[config.mk]
export PLATFORM = ihp-sg13g2
export DESIGN_NAME = matrix_stream_loader_flat
export DESIGN_NICKNAME = d
export VERILOG_FILES = /design/src/rtl/matrix_stream_loader_if.sv /design/src/rtl/matrix_stream_loader.sv /design/src/flat_wrapper.sv
export SDC_FILE = /design/constraint.sdc
export NUM_CORES = 1
export LEC_CHECK = 0
export BUFFER_PORTS_ARGS = -buffer_cell sg13g2_buf_1
export CORE_UTILIZATION = 40
export CTS_BUF_LIST = sg13g2_buf_8
export DETAILED_ROUTE_END_ITERATION = 8
export GPL_TIMING_DRIVEN = 0
export HOLD_SLACK_MARGIN = 0.08
export REMOVE_ABC_BUFFERS = 1
export SETUP_SLACK_MARGIN = 0.3
export SKIP_LAST_GASP = 1
export SYNTH_ARGS = -nofsm -noshare
export SYNTH_HDL_FRONTEND = slang
export SYNTH_SLANG_ARGS = --single-unit
[constraint.sdc]
create_clock -name clk -period 2.6 [get_ports clk]
set_clock_uncertainty 0.1 [all_clocks]
set_input_delay 0.13 -clock clk [delete_from_list [all_inputs] [get_ports clk]]
set_output_delay 0.13 -clock clk [all_outputs]
set_load 0.05 [all_outputs]
[src/rtl/matrix_stream_loader_if.sv]
// Stream-in / matrix-out bundle between the element source, the loader and the C consumer.
// Pure wiring, no latency of its own.
// Backpressure: in_ready gates the element stream, c_ready releases a held result.
interface matrix_stream_loader_if #(
    parameter int N     = 4,
    parameter int WIDTH = 16
);
    logic             abort;
    logic             in_valid;
    logic             in_ready;
    logic [WIDTH-1:0] in_data;
    logic [WIDTH-1:0] A_out [N][N];
    logic [WIDTH-1:0] B_out [N][N];
    logic             mat_loaded;
    logic             c_valid;
    logic             c_ready;

    // Source / consumer side: drives the stream and the result acknowledge.
    modport master (
        output abort,
        output in_valid,
        output in_data,
        output c_ready,
        input  in_ready,
        input  A_out,
        input  B_out,
        input  mat_loaded,
        input  c_valid
    );

    // Loader side: accepts the stream and presents the assembled matrices.
    modport slave (
        input  abort,
        input  in_valid,
        input  in_data,
        input  c_ready,
        output in_ready,
        output A_out,
        output B_out,
        output mat_loaded,
        output c_valid
    );
endinterface

[src/rtl/matrix_stream_loader.sv]
// Assembles a row-major A-then-B element stream into parallel N x N arrays for the multiplier.
// Latency: c_valid rises LATENCY edges after the edge accepting the last B element.
// Backpressure: in_ready drops from full load until c_ready is seen in HOLD; abort restarts.
module matrix_stream_loader #(
    parameter int N           = 4,
    parameter int WIDTH       = 16,
    parameter int PIPE_STAGES = 2
) (
    input  logic                  clk,
    input  logic                  rst_n,
    matrix_stream_loader_if.slave bus
);
    localparam int LATENCY = PIPE_STAGES + N + 1;
    localparam int RW      = (N > 1) ? $clog2(N) : 1;
    localparam int CW      = (LATENCY > 1) ? $clog2(LATENCY) : 1;

    typedef enum logic [1:0] {
        LOAD_A,
        LOAD_B,
        WAIT,
        HOLD
    } state_t;

    state_t        state;
    // row/col together are the element index k: row = k / N, col = k % N.
    logic [RW-1:0] row;
    logic [RW-1:0] col;
    logic [RW-1:0] next_row;
    logic [RW-1:0] next_col;
    logic [CW-1:0] cnt;
    logic          accept;
    logic          last_beat;

    assign accept    = bus.in_valid && bus.in_ready;
    assign last_beat = (row == RW'(N - 1)) && (col == RW'(N - 1));

    // Row-major index advance; wraps to [0][0] after the last element of a matrix.
    always_comb begin
        next_row = row;
        next_col = col;
        if (last_beat) begin
            next_row = '0;
            next_col = '0;
        end else if (col == RW'(N - 1)) begin
            next_row = row + RW'(1);
            next_col = '0;
        end else begin
            next_col = col + RW'(1);
        end
    end

    // Load/wait/hold sequencer; all handshake outputs and the arrays are registered here.
    always_ff @(posedge clk or negedge rst_n) begin
        if (!rst_n) begin
            state          <= LOAD_A;
            row            <= '0;
            col            <= '0;
            cnt            <= '0;
            bus.in_ready   <= 1'b0;
            bus.mat_loaded <= 1'b0;
            bus.c_valid    <= 1'b0;
            for (int i = 0; i < N; i++) begin
                for (int j = 0; j < N; j++) begin
                    bus.A_out[i][j] <= '0;
                    bus.B_out[i][j] <= '0;
                end
            end
        end else if (bus.abort) begin
            // Abort wins over any beat or acknowledge this cycle; arrays are left as they are.
            state          <= LOAD_A;
            row            <= '0;
            col            <= '0;
            cnt            <= '0;
            bus.in_ready   <= 1'b1;
            bus.mat_loaded <= 1'b0;
            bus.c_valid    <= 1'b0;
        end else begin
            case (state)
                LOAD_A: begin
                    bus.in_ready <= 1'b1;
                    if (accept) begin
                        bus.A_out[row][col] <= bus.in_data;
                        row                 <= next_row;
                        col                 <= next_col;
                        if (last_beat) begin
                            state <= LOAD_B;
                        end
                    end
                end
                LOAD_B: begin
                    if (accept) begin
                        bus.B_out[row][col] <= bus.in_data;
                        row                 <= next_row;
                        col                 <= next_col;
                        if (last_beat) begin
                            state          <= WAIT;
                            bus.in_ready   <= 1'b0;
                            bus.mat_loaded <= 1'b1;
                            cnt            <= CW'(LATENCY - 1);
                        end
                    end
                end
                WAIT: begin
                    // The final decrement edge plus the edge into HOLD give LATENCY edges in total.
                    if (cnt == '0) begin
                        state       <= HOLD;
                        bus.c_valid <= 1'b1;
                    end else begin
                        cnt <= cnt - CW'(1);
                    end
                end
                HOLD: begin
                    if (bus.c_ready) begin
                        state          <= LOAD_A;
                        bus.c_valid    <= 1'b0;
                        bus.mat_loaded <= 1'b0;
                        bus.in_ready   <= 1'b1;
                    end
                end
                default: begin
                    state <= LOAD_A;
                end
            endcase
        end
    end
endmodule

[src/flat_wrapper.sv]
// flat-port wrapper written by rule: the top's interface ports become plain ports
module matrix_stream_loader_flat 
#(
    parameter int N           = 4,
    parameter int WIDTH       = 16,
    parameter int PIPE_STAGES = 2
)
  (clk, rst_n, bus_abort, bus_in_valid, bus_in_data, bus_c_ready, bus_in_ready, bus_A_out, bus_B_out, bus_mat_loaded, bus_c_valid);
  matrix_stream_loader_if #(.N(N), .WIDTH(WIDTH)) bus_i ();
  input  logic clk;
  input  logic rst_n;
  input wire logic [$bits(bus_i.abort)-1:0] bus_abort;
  input wire logic [$bits(bus_i.in_valid)-1:0] bus_in_valid;
  input wire logic [$bits(bus_i.in_data)-1:0] bus_in_data;
  input wire logic [$bits(bus_i.c_ready)-1:0] bus_c_ready;
  output wire logic [$bits(bus_i.in_ready)-1:0] bus_in_ready;
  output wire logic [$bits(bus_i.A_out)-1:0] bus_A_out;
  output wire logic [$bits(bus_i.B_out)-1:0] bus_B_out;
  output wire logic [$bits(bus_i.mat_loaded)-1:0] bus_mat_loaded;
  output wire logic [$bits(bus_i.c_valid)-1:0] bus_c_valid;
  assign bus_i.abort = bus_abort;
  assign bus_i.in_valid = bus_in_valid;
  assign bus_i.in_data = bus_in_data;
  assign bus_i.c_ready = bus_c_ready;
  assign bus_in_ready = bus_i.in_ready;
  assign bus_A_out = {>>{bus_i.A_out}};
  assign bus_B_out = {>>{bus_i.B_out}};
  assign bus_mat_loaded = bus_i.mat_loaded;
  assign bus_c_valid = bus_i.c_valid;
  matrix_stream_loader #(.N(N), .WIDTH(WIDTH), .PIPE_STAGES(PIPE_STAGES)) u_core (.clk(clk), .rst_n(rst_n), .bus(bus_i));
endmodule
# Word-level counts from Yosys, hierarchy flattened
# Index checks and enable logic that the tools add are counted.
# word_totals
inputBits,21
elab_cells,126
regBits,524
# classes
n_bitwise,3
mux,42
addsub,3
magnitude_cmp,4
n_reduce_logical,23
n_eq_ne,12
# ops
cell,n
bitwise mux 256 bit,2
demux 64 bit (select 2 bit),1
two-way mux 64 bit,1
two-way mux 2 bit,17
demux 16 bit (select 2 bit),1
two-way mux 16 bit,1
inequality test 3 x 2 -> 1 bit (second input constant),5
two-way mux 3 bit,4
AND reduction 3 bit,4
AND reduction 4 bit,3
nonzero test 3 bit,4
two-way mux 1 bit,10
== test 2 bit (second input constant),4
case mux 2 bit (4 select lines),1
>= comparator 3 bit (second input constant),2
less-than comparator 3 x 1 -> 1 bit (second input constant),2
inequality test 3 bit (second input constant),2
NOT 2 -> 3 bit,2
case mux 3 bit (2 select lines),1
AND reduction 6 bit,1
adder 2 x 1 -> 2 bit (second input constant),2
logical AND 1 bit,4
case mux 1 bit (2 select lines),2
nonzero test 2 bit,2
9 further kinds,9

# Logic depth before layout (Yosys ltp)
# Gate-level depths: netlist of the first run.
# logic_depth
word_depth,8
depth_mapped,7
depth_no_buf,4

# Worst setup path after synthesis of the first run
# Ideal clock, no wire load.
# synth_path
kind,flip-flop to flip-flop
startpoint,reg u_core.bus.in_ready (netlist name)
endpoint,reg u_core.bus.A_out[166] (netlist name)
required_time_ps,2377
t_arrival_ps,1154
period_less_slack_ps,1378
setup_ps,123
path_stages_with_launch,8
setup_slack_ps,1222
n_path_buf,3
cell_sequence,dfrbpq_1 > nand3b_1 > or2_1 > buf_1 > nor2_1 > buf_8 > buf_8 > mux2_1
# synth_between
elab_chain_len,2
# synth_lines
item,line_no,rtl
logical AND 1 bit,matrix_stream_loader.sv:34,assign accept = bus.in_valid && bus.in_ready;
AND reduction 3 bit (no line),--,
# No other way between the ends.
# A chain may end at the register's enable or synchronous reset.

# Final worst setup path of the first run
# layout_path
startpoint,reg u_core.state[1]
endpoint,reg u_core.bus.A_out[64] (netlist name)
# layout_between
elab_chain_len,2
# layout_lines
item,line_no,rtl
from (decl),matrix_stream_loader.sv:24,state_t state;
from (signal assigned),matrix_stream_loader.sv:55,state <= LOAD_A;
from (signal assigned),matrix_stream_loader.sv:70,state <= LOAD_A;
from (signal assigned),matrix_stream_loader.sv:86,state <= LOAD_B;
zero test 2 bit,matrix_stream_loader.sv:78,case (state)
AND reduction 3 bit (no line),--,
# No other way between the ends.

==> results of run 1 <==
worst min-delay path by stage:
| stage | startpoint | end | slack (ns) | cells past startpoint |
|---|---|---|---|---|
| 6_report | bus_in_data[10] | u_core.bus.A_out[106]$_DFFE_PN0P_ | 0.07 | 3 |
| 5_1_grt | bus_in_data[10] | u_core.bus.A_out[106]$_DFFE_PN0P_ | 0.08 | 3 |
| 4_1_cts | bus_in_data[10] | u_core.bus.A_out[106]$_DFFE_PN0P_ | 0.08 | 3 |
| 3_5_place_dp | u_core.bus.mat_loaded$_DFFE_PN0P_ | u_core.bus.mat_loaded$_DFFE_PN0P_ | 0.20 | 2 |
| 3_3_place_gp | u_core.bus.mat_loaded$_DFFE_PN0P_ | u_core.bus.mat_loaded$_DFFE_PN0P_ | 0.19 | 2 |
| 2_1_floorplan | bus_abort | u_core.bus.c_valid$_DFFE_PN0P_ | 0.08 | 1 |
flip-flops by register name, summed over array words and instances (netlist names):
register and cells:
u_core.bus.A_out 256, u_core.bus.B_out 256, u_core.bus.c_valid 1, u_core.bus.in_ready 1
u_core.bus.mat_loaded 1, u_core.cnt 3, u_core.col 2, u_core.row 2
u_core.state 2
placed cells by master, fill, tap and decap left out, types with 7 or more instances in the layout:
cell	n
a21oi_1	11
buf_1	780
buf_2	11
buf_8	97
dfrbpq_1	524
dlygate4sd3_1	7
inv_1	7
mux2_1	513
nand2_1	9
nor2_1	32
or2_1	8
routing by layer:
| metal | wire length, µm | vias to the layer above | track usage [%] |
|---|---|---|---|
| Metal1 | - | 6389 | - |
| Metal3 | 48410 | 162 | 18.63 |
| Metal2 | 50610 | 6483 | 24.94 |
| Metal4 | 1603 | 0 | 0.07083 |
| Metal5 | 0 | - | 0 |
cell type report:
cell class	instances	share of cell area [%]
inverter	5	0.06158
clock buffer	97	5.177
sequential	524	58.08
multi-input combinational	615	23.15
clock inverter	3	0.04105
timing repair buffer	804	13.49
synthesized netlist by cell type, drive strengths merged:
cell	number
nand3b	2
mux2	513
a21oi	11
o21ai	3
nand4	3
nor2	36
nor3	6
inv	5
xnor2	4
nand3	6
dfrbpq	524
or2	8
and2	1
buf	140
nor2b	3
nor4	2
nand2b	4
nand2	13
worst max-delay path, stage by stage (launching register included):
cell	delay, ns
dfrbpq_1	0.19
buf_1	0.15
buf_1	0.18
nor3_2	0.25
nand2b_2	0.17
nor2_1	0.29
buf_2	0.25
buf_1	0.28
mux2_1	0.22
stage by stage:
stage | setup TNS, ns | power, W
finish | 0 | 0.01858
global route | 0 | 0.01900
CTS | 0 | 0.01861
detailed placement | 0 | 0.01387
global placement | -4986.38 | 0.01416
floorplan | 0 | 0.01306
power groups by stage:
| stage | Sequential [W] | Combinational, W | Clock (W) |
|---|---|---|---|
| 2_1_floorplan | 0.0128 | 0.000303 | 0 |
| 3_3_place_gp | 0.0123 | 0.00185 | 0 |
| 3_5_place_dp | 0.0119 | 0.00197 | 0 |
| 4_1_cts | 0.0118 | 0.00197 | 0.00484 |
| 5_1_grt | 0.0118 | 0.00205 | 0.00512 |
| 6_report | 0.0118 | 0.00195 | 0.00483 |
what timing repair did:
action / CTS / global route
pin swaps: 2 / 2
setup endpoints to repair: 64 / 114
gates resized for setup: 3 / 10
endpoints found under the hold margin: 15 / 1
setup buffers: 6 / 6
hold buffers: 6 / 1
kinds of logic after synthesis:
family	share of synthesized area (%)
DFF	66.84
muxes	24.24
buffers and inverters	6.538
and+or+nand+nor	1.904
AOI/OAI and AO/OA	0.3307
xor gates and xnor gates	0.1512
==> metrics.cfg, run 1 <==
[run_status]
run_status=finished with violations
violations=fanout limit

[final_layout]
drive_above_1_share_pct=6.201
fin_nets=2054
n_antenna_cell=0
multi_input_area_um2=10230
postLayoutCoreUtil_pct=46.62
layout.cells.non_filler=2048
fin_area_um2=44200
fillers=5182
regArea_um2=25670
syn2layout_area_growth_pct=15.08

[pwr]
power_frac_seq_pct=63.5
leakage_nw=3451
power.density_nw_per_um2=420.4
share_comb_of_total_power_pct=10.5
vdd_ir_drop_max_mv=7.730
pwr-share-clk_pct=26.0
switching_power_w=0.003746
switching_share_pct=20.16
internal_power_w=0.01483

[yosys]
synth_area_leaders=dfrbpq_1 67%, mux2_1 24%, buf_8 2.5%
synth-seq-cells=524
synth-seq-area-share_pct=66.84
syn_avg_cell_area_um2=29.91
syn_inst=1284
syn_area_um2=38410
yosysTopAreaCell=dfrbpq_1
yosysUniqueCellTypes=27
yosys.area.top_type_share_pct=66.84
yosys_warnings=1

[setup_path]
cp-endpoint=u_core.bus.A_out[64]$_DFFE_PN0P_
critPathKind=reg -> reg
worstReg2RegStart=u_core.state[1]$_DFFE_PN0P_
r2r-end=u_core.bus.A_out[64]$_DFFE_PN0P_
r2r_slack_ns=0.38
worstSetupStartpoint=u_core.state[1]$_DFFE_PN0P_
cp.arrival_ns=2.37
cp_max_fo=8
crit_required_ns=2.75
cp-start-kind=flip-flop
worstSetupEndpointType=flip-flop
worst-r2r-cell-count=8

[sta]
rsz0062_at_grt=true
fmax_mhz=451.2
fin_crit_ns=2.216
fin_crit_sh_pct=85.24
setup_viol=0
drv_fanout=1
finalHoldViolations=0
holdWs_ns=0.06883
slew_violations=0
worstMarginPinSlew_ns=0.4345
slew_headroom_pct=82.67
postLayoutSetupSlackWorst_ns=0.3838

[floorplanning]
start_util_pct=40.51
core_um2=94790
num_rows=81
die_w_um=344.9
taps=0
die_area_um2=118900
io_pins=536
die_y_um=344.9

[clock_network]
cts_buffer_depth=3
clkSinkCount=524
clk_pin_slew_ns=0.03
clk_latency_ns=0.37
cts_made_buffers=83
cts_tree=built
cts-root-buf=buf_8
htree_levels=4

[global_routing]
grt_pass1_wl_mm=137.4
grt_pass1_vias=14200
grt_use_total_pct=10.79
grt_overflow=0
antenna_found_initial=4
grt_max_degree=17

[detailed_routing]
vias=13030
drt-total-wl_mm=100.6
dr.pass1.iters=4
routed_via_density=6.364
drc_errors=0
drtAntennaViolNets=0
dr.first_iter.drc_count=784
wl_per_cell_um=49.14

[placement]
dp_hpwl_mm=80.64
place_area_um2=41620
placed_cells=1929
portBuffers=535
dp_slack_ns=0.1043
place.gp.congestion=0.5798

[flow_run]
cap_violations=0

[min_path]
hp-class=in -> reg

No activity file was read; power rests on OpenSTA's default activity.
==> inputs of run 2 (changes only) <==
CORE_ASPECT_RATIO = 2   (was unset)
==> run 2 against run 1 <==
Effect of this change: sequential share of layout area about the same; sequential power about the same; via count up 1.4%; cell area about the same; clock power about the same; the flow still finishes with violations (fanout limit); worst hold slack better by 0.081 ns; register-to-register slack better by 0.08 ns; final cell count unchanged; setup slack better by 0.081 ns; largest power group unchanged; routed wire length up 1.5%; die area up 1.1%; critical path depth up 2.
==> metrics.cfg, run 2 (synthesis gave the netlist of run 1 again) <==
[sta]
rsz0062_at_grt=false
worstMarginPinSlew_ns=0.4380
drv_fanout=1
fin_setup_tns_ns=0
slew_headroom_pct=82.53
fin_crit_ns=2.135
postLayoutSetupSlackWorst_ns=0.4649
setup_viol=0
slew_violations=0
finalHoldViolations=0
fin_crit_sh_pct=82.12
fmax_mhz=468.4

[pwr]
leakage_nw=3452
power_frac_seq_pct=63.6
internal_power_w=0.01483
total_power_w=0.01859
switching_power_w=0.003748
share_comb_of_total_power_pct=10.4
power.density_nw_per_um2=420.2
switching_share_pct=20.17
vdd_ir_drop_max_mv=4.850
pwr-share-clk_pct=26.0

[setup_path]
path_cells=buf_1 > buf_1 > nor2_2 > nand4_1 > buf_4 > buf_1 > nor2_1 > buf_1 > buf_2 > mux2_1
slowest_delay_ns=0.26
cp_common_cell=buf_1
cp_max_fo=8
cp.arrival_ns=2.27
crit_required_ns=2.74
crit_buf_inv=6
slowest_stage=buf_1
cp-start-kind=flip-flop
critPathKind=reg -> reg
path_delay_family=buffers and inverters
worstSetupEndpointType=flip-flop

[clock_network]
cts_tree=built
clk_latency_ns=0.36
cts_made_buffers=83
clkSinkCount=524
cts_buffer_depth=3
htree_levels=4
clk_pin_slew_ns=0.03
cts-root-buf=buf_8

[floorplanning]
num_rows=115
core_um2=94940
taps=0
start_util_pct=40.45
die_w_um=254.1
io_pins=536
die_area_um2=120200
die_y_um=473.2

[global_routing]
grt_overflow=0
grt_pass1_wl_mm=141.1
grt_max_degree=17
grt_pass1_vias=14360
grt_use_total_pct=11.04
antenna_found_initial=2

[final_layout]
drive_above_1_share_pct=6.696
fin_area_um2=44230
fin_nets=2054
syn2layout_area_growth_pct=15.16
reg_top3=u_core.bus.A_out (256), u_core.bus.B_out (256), u_core.cnt (3)
final_cell_mix=775 x buf_1, 524 x dfrbpq_1, 513 x mux2_1
layout.cells.non_filler=2048
final_common_cell=buf_1

[placement]
place_area_um2=41630
portBuffers=535
placed_cells=1930
place.gp.congestion=0.5574
dp_hpwl_mm=81.22
dp_slack_ns=0.007499

[detailed_routing]
dr.first_iter.drc_count=678
wl_metal3_mm=46.19
drc_errors=0
drtAntennaViolNets=0
vias=13210
dr.pass1.iters=4
wl_per_cell_um=49.89
drt-total-wl_mm=102.2
wl_metal2_mm=54.53
dr_wl_metal4_mm=1.452
routed_via_density=6.452

[run_status]
violations=fanout limit
run_status=finished with violations

[flow_run]
cap_violations=0

[min_path]
hp-class=in -> reg

==> run 2: changes by cell type in the layout (fill, tap and decap cells not counted), moves of 2 or more <==
cell / delta
nor2_2: +3
buf_2: +6
antennanp: +2
nor2_1: -3
buf_1: -5
inv_1: -2
==> run 2: cell type report <==
type | instances | area (µm²)
timing repair buffer | 804 | 5973
sequential | 524 | 25670
fill | 5217 | 50710
antenna | 2 | 10.89
clock buffer | 97 | 2288
clock inverter | 1 | 10.89
inverter | 5 | 27.22
multi-input combinational | 615 | 10250
==> run 2: timing repair <==
| action | in CTS | in global routing |
|---|---|---|
| pin swaps | 2 | 3 |
| gates resized for setup | 11 | 11 |
| endpoints found under the setup margin | 112 | 170 |
| setup buffers | 7 | 5 |
| hold buffers | 6 | 0 |
| hold endpoints to repair | 13 | 0 |
==> run 2: layer usage <==
| metal | vias up | share of wire [%] | GRT usage, % |
|---|---|---|---|
| Metal1 | 6401 | - | - |
| Metal2 | 6644 | 53 | 27.36 |
| Metal3 | 166 | 45 | 17.56 |
| Metal4 | 2 | 1.4 | 0.2155 |
| Metal5 | - | 0.0088 | 0 |
==> run 2: power groups by stage <==
stage	combinational, W	clock, W	sequential, W
2_1_floorplan	0.000303	0	0.0128
3_3_place_gp	0.00182	0	0.0123
3_5_place_dp	0.00195	0	0.0119
4_1_cts	0.00196	0.00483	0.0118
5_1_grt	0.00205	0.00513	0.0119
6_report	0.00194	0.00482	0.0118
==> run 2: path summary, 6_finish.rpt <==
check,endpoint,cells past startpoint,slack [ns],from
max in group asynchronous,u_core.bus.A_out[175]$_DFFE_PN0P_,7,1.10,rst_n
hold reg to reg,u_core.bus.A_out[43]$_DFFE_PN0P_,1,0.21,u_core.bus.A_out[43]$_DFFE_PN0P_
min in group asynchronous,u_core.bus.B_out[230]$_DFFE_PN0P_,3,0.27,rst_n
setup / recovery,u_core.bus.B_out[74]$_DFFE_PN0P_,10,0.46,u_core.state[1]$_DFFE_PN0P_
setup reg to reg,u_core.bus.B_out[74]$_DFFE_PN0P_,10,0.46,u_core.state[1]$_DFFE_PN0P_
hold / removal,u_core.bus.A_out[142]$_DFFE_PN0P_,3,0.15,bus_in_data[14]
==> run 2: per-stage QoR <==
stage	util [%]	hold WS, ns
2_1_floorplan	-	0.08272
3_3_place_gp	41.93	0.1973
3_5_place_dp	43.85	0.2075
4_1_cts	46.47	0.1149
5_1_grt	46.57	0.09864
6_report	46.59	0.1499
==> run 2: worst register-to-register path: cells and delay by family (launching register included) <==
| family | cells | stage delay (ns) |
|---|---|---|
| AND/OR/NAND/NOR | 3 | 0.50 |
| buffers and inverters | 6 | 1.02 |
| flip-flops | 1 | 0.19 |
| multiplexers | 1 | 0.20 |
==> inputs of run 3 (changes only) <==
PLACE_DENSITY = 0.66   (was unset)
clock period = 1.93 ns   (was 2.6 ns; I/O delays follow)
==> run 3 against run 2 <==
Effect of this change: the run still ends with fanout limit unresolved; clock power grew 36%; cell area grew 2.1%; die area is the same; via count grew 2.4%; final cell count grew 1.8%; non-clock buffer count grew 32; first-iteration DRC count grew 33%; critical endpoint is now u_core.bus.A_out[149]$_DFFE_PN0P_; highest routed layer unchanged.
==> metrics.cfg, run 3 (synthesis gave the netlist of run 1 again) <==
[final_layout]
syn2layout_area_growth_pct=17.59
final_common_cell=buf_1
drive_above_1_share_pct=10.44
final_cell_mix=740 x buf_1, 522 x dfrbpq_1, 513 x mux2_1
fin_area_um2=45160
fin_nets=2086
reg_top3=u_core.bus.A_out (256), u_core.bus.B_out (256), u_core.cnt (3)
postLayoutCoreUtil_pct=47.57
fillers=5143

[placement]
place_area_um2=41610
portBuffers=535
place.gp.congestion=0.5621
dp_slack_ns=-0.7139
dp_hpwl_mm=81.77

[sta]
worstMarginPinSlew_ns=0.4429
drv_fanout=2
fin_crit_ns=1.586
finalHoldViolations=0
postLayoutSetupSlackWorst_ns=0.3442
setup_viol=0
rsz0062_at_grt=true
fin_crit_sh_pct=82.17
slew_headroom_pct=82.34
fmax_mhz=630.6
slew_violations=0

[pwr]
power.density_nw_per_um2=556.0
leakage_nw=3423
vdd_ir_drop_max_mv=8.050
total_power_w=0.02511

[global_routing]
grt_overflow=0
top_usage_layer=Metal2
antenna_found_initial=7
grt_max_degree=17
grt_pass1_wl_mm=143.1
grt_use_total_pct=11.21
gr-usage-metal4_pct=0.2119
grt_pass1_vias=14470
metal3_usage_pct=17.43
use_metal2_pct=28.31

[floorplanning]
die_area_um2=120200
io_pins=536
taps=0
die_y_um=473.2
start_util_pct=40.45
num_rows=115
core_um2=94940
die_w_um=254.1

[setup_path]
cp_common_cell=buf_2
crit_buf_inv=7
path_cells=buf_1 > dlygate4sd3_1 > buf_2 > nor3_2 > buf_2 > nand2_2 > buf_2 > nor2_2 > buf_4 > buf_4 > mux2_1
r2r_slack_ns=0.37
worst-r2r-cell-count=7
cp.depth=11
cp_max_fo=8
cp.arrival_ns=1.73
cp-start-kind=primary input
slowest_delay_ns=0.40
crit_required_ns=2.08
path_delay_family=buffers and inverters
critPathKind=in -> reg
worstSetupEndpointType=flip-flop
slowest_stage=dlygate4sd3_1

[min_path]
hold-path-cell-count=3
hp-class=in -> reg

[flow_run]
cap_violations=0

[detailed_routing]
routed_via_density=6.494
drtAntennaViolNets=0
vias=13530
dr.pass1.iters=5
drc_errors=0
dr.first_iter.drc_count=901
wl_per_cell_um=49.97
drt-total-wl_mm=104.1

[clock_network]
cts_buffer_depth=3
cts_made_buffers=83
cts-root-buf=buf_8
htree_levels=4
cts_tree=built
clk_pin_slew_ns=0.03
clkSinkCount=524
clk_latency_ns=0.36

[run_status]
violations=fanout limit
run_status=finished with violations

-- run 3: path summary, 6_finish.rpt --
path,startpoint,to
hold reg to reg,u_core.bus.B_out[249]$_DFFE_PN0P_,u_core.bus.B_out[249]$_DFFE_PN0P_
min in group asynchronous,rst_n,u_core.bus.A_out[173]$_DFFE_PN0P_
hold / removal,bus_in_data[11],u_core.bus.A_out[107]$_DFFE_PN0P_
setup reg to reg,u_core.col[1]$_DFFE_PN0P_,u_core.bus.B_out[149]$_DFFE_PN0P_
max in group asynchronous,rst_n,u_core.bus.B_out[96]$_DFFE_PN0P_
setup / recovery,bus_abort,u_core.bus.A_out[149]$_DFFE_PN0P_
-- run 3: area by class of cell --
cell class                      count  area, µm²  area share [%]
Inverter                            5      27.22         0.06027
Multi-Input combinational cell    615      10290           22.80
Clock buffer                       98       2312           5.119
Timing Repair Buffer              836       6820           15.10
Sequential cell                   524      25670           56.85
Clock inverter                      1      5.443         0.01205
Antenna cell                        5      27.22         0.06027
-- run 3: worst register-to-register path, stage delays in order, from the launching register on --
cell	delay, ns
dfrbpq_1	0.28
nor2b_2	0.18
nand3_1	0.10
buf_4	0.10
buf_1	0.07
nor2_1	0.10
buf_1	0.25
mux2_1	0.24
-- run 3: per-layer routing --
layer	part of all wire [%]	wire length (µm)
Metal5	0.0058	6
Metal2	53	55100
Metal4	2.5	2615
Metal3	45	46410
-- run 3: power by group --
group,switching (W),internal [W]
clock network,0.00282,0.00373
logic,0.00198,0.000659
registers,0.000262,0.0157
total,0.00507,0.0200
-- run 3: timing repair --
item / CTS / global route
hold buffers: 9 / 0
resized for setup: 113 / 48
hold endpoints to repair: 17 / 0
endpoints found under the setup margin: 491 / 276
setup buffers: 31 / 12
pin swaps: 12 / 8
-- run 3: metrics by stage --
step           hold WS (ns)  setup TNS, ns  cells
2_1_floorplan       0.04922       -0.02865   1144
3_3_place_gp         0.1960       -5516.59   1679
3_5_place_dp         0.2062         -83.90   1928
4_1_cts             0.08635              0   2067
5_1_grt             0.08121              0   2079
6_report            0.09948              0   2084
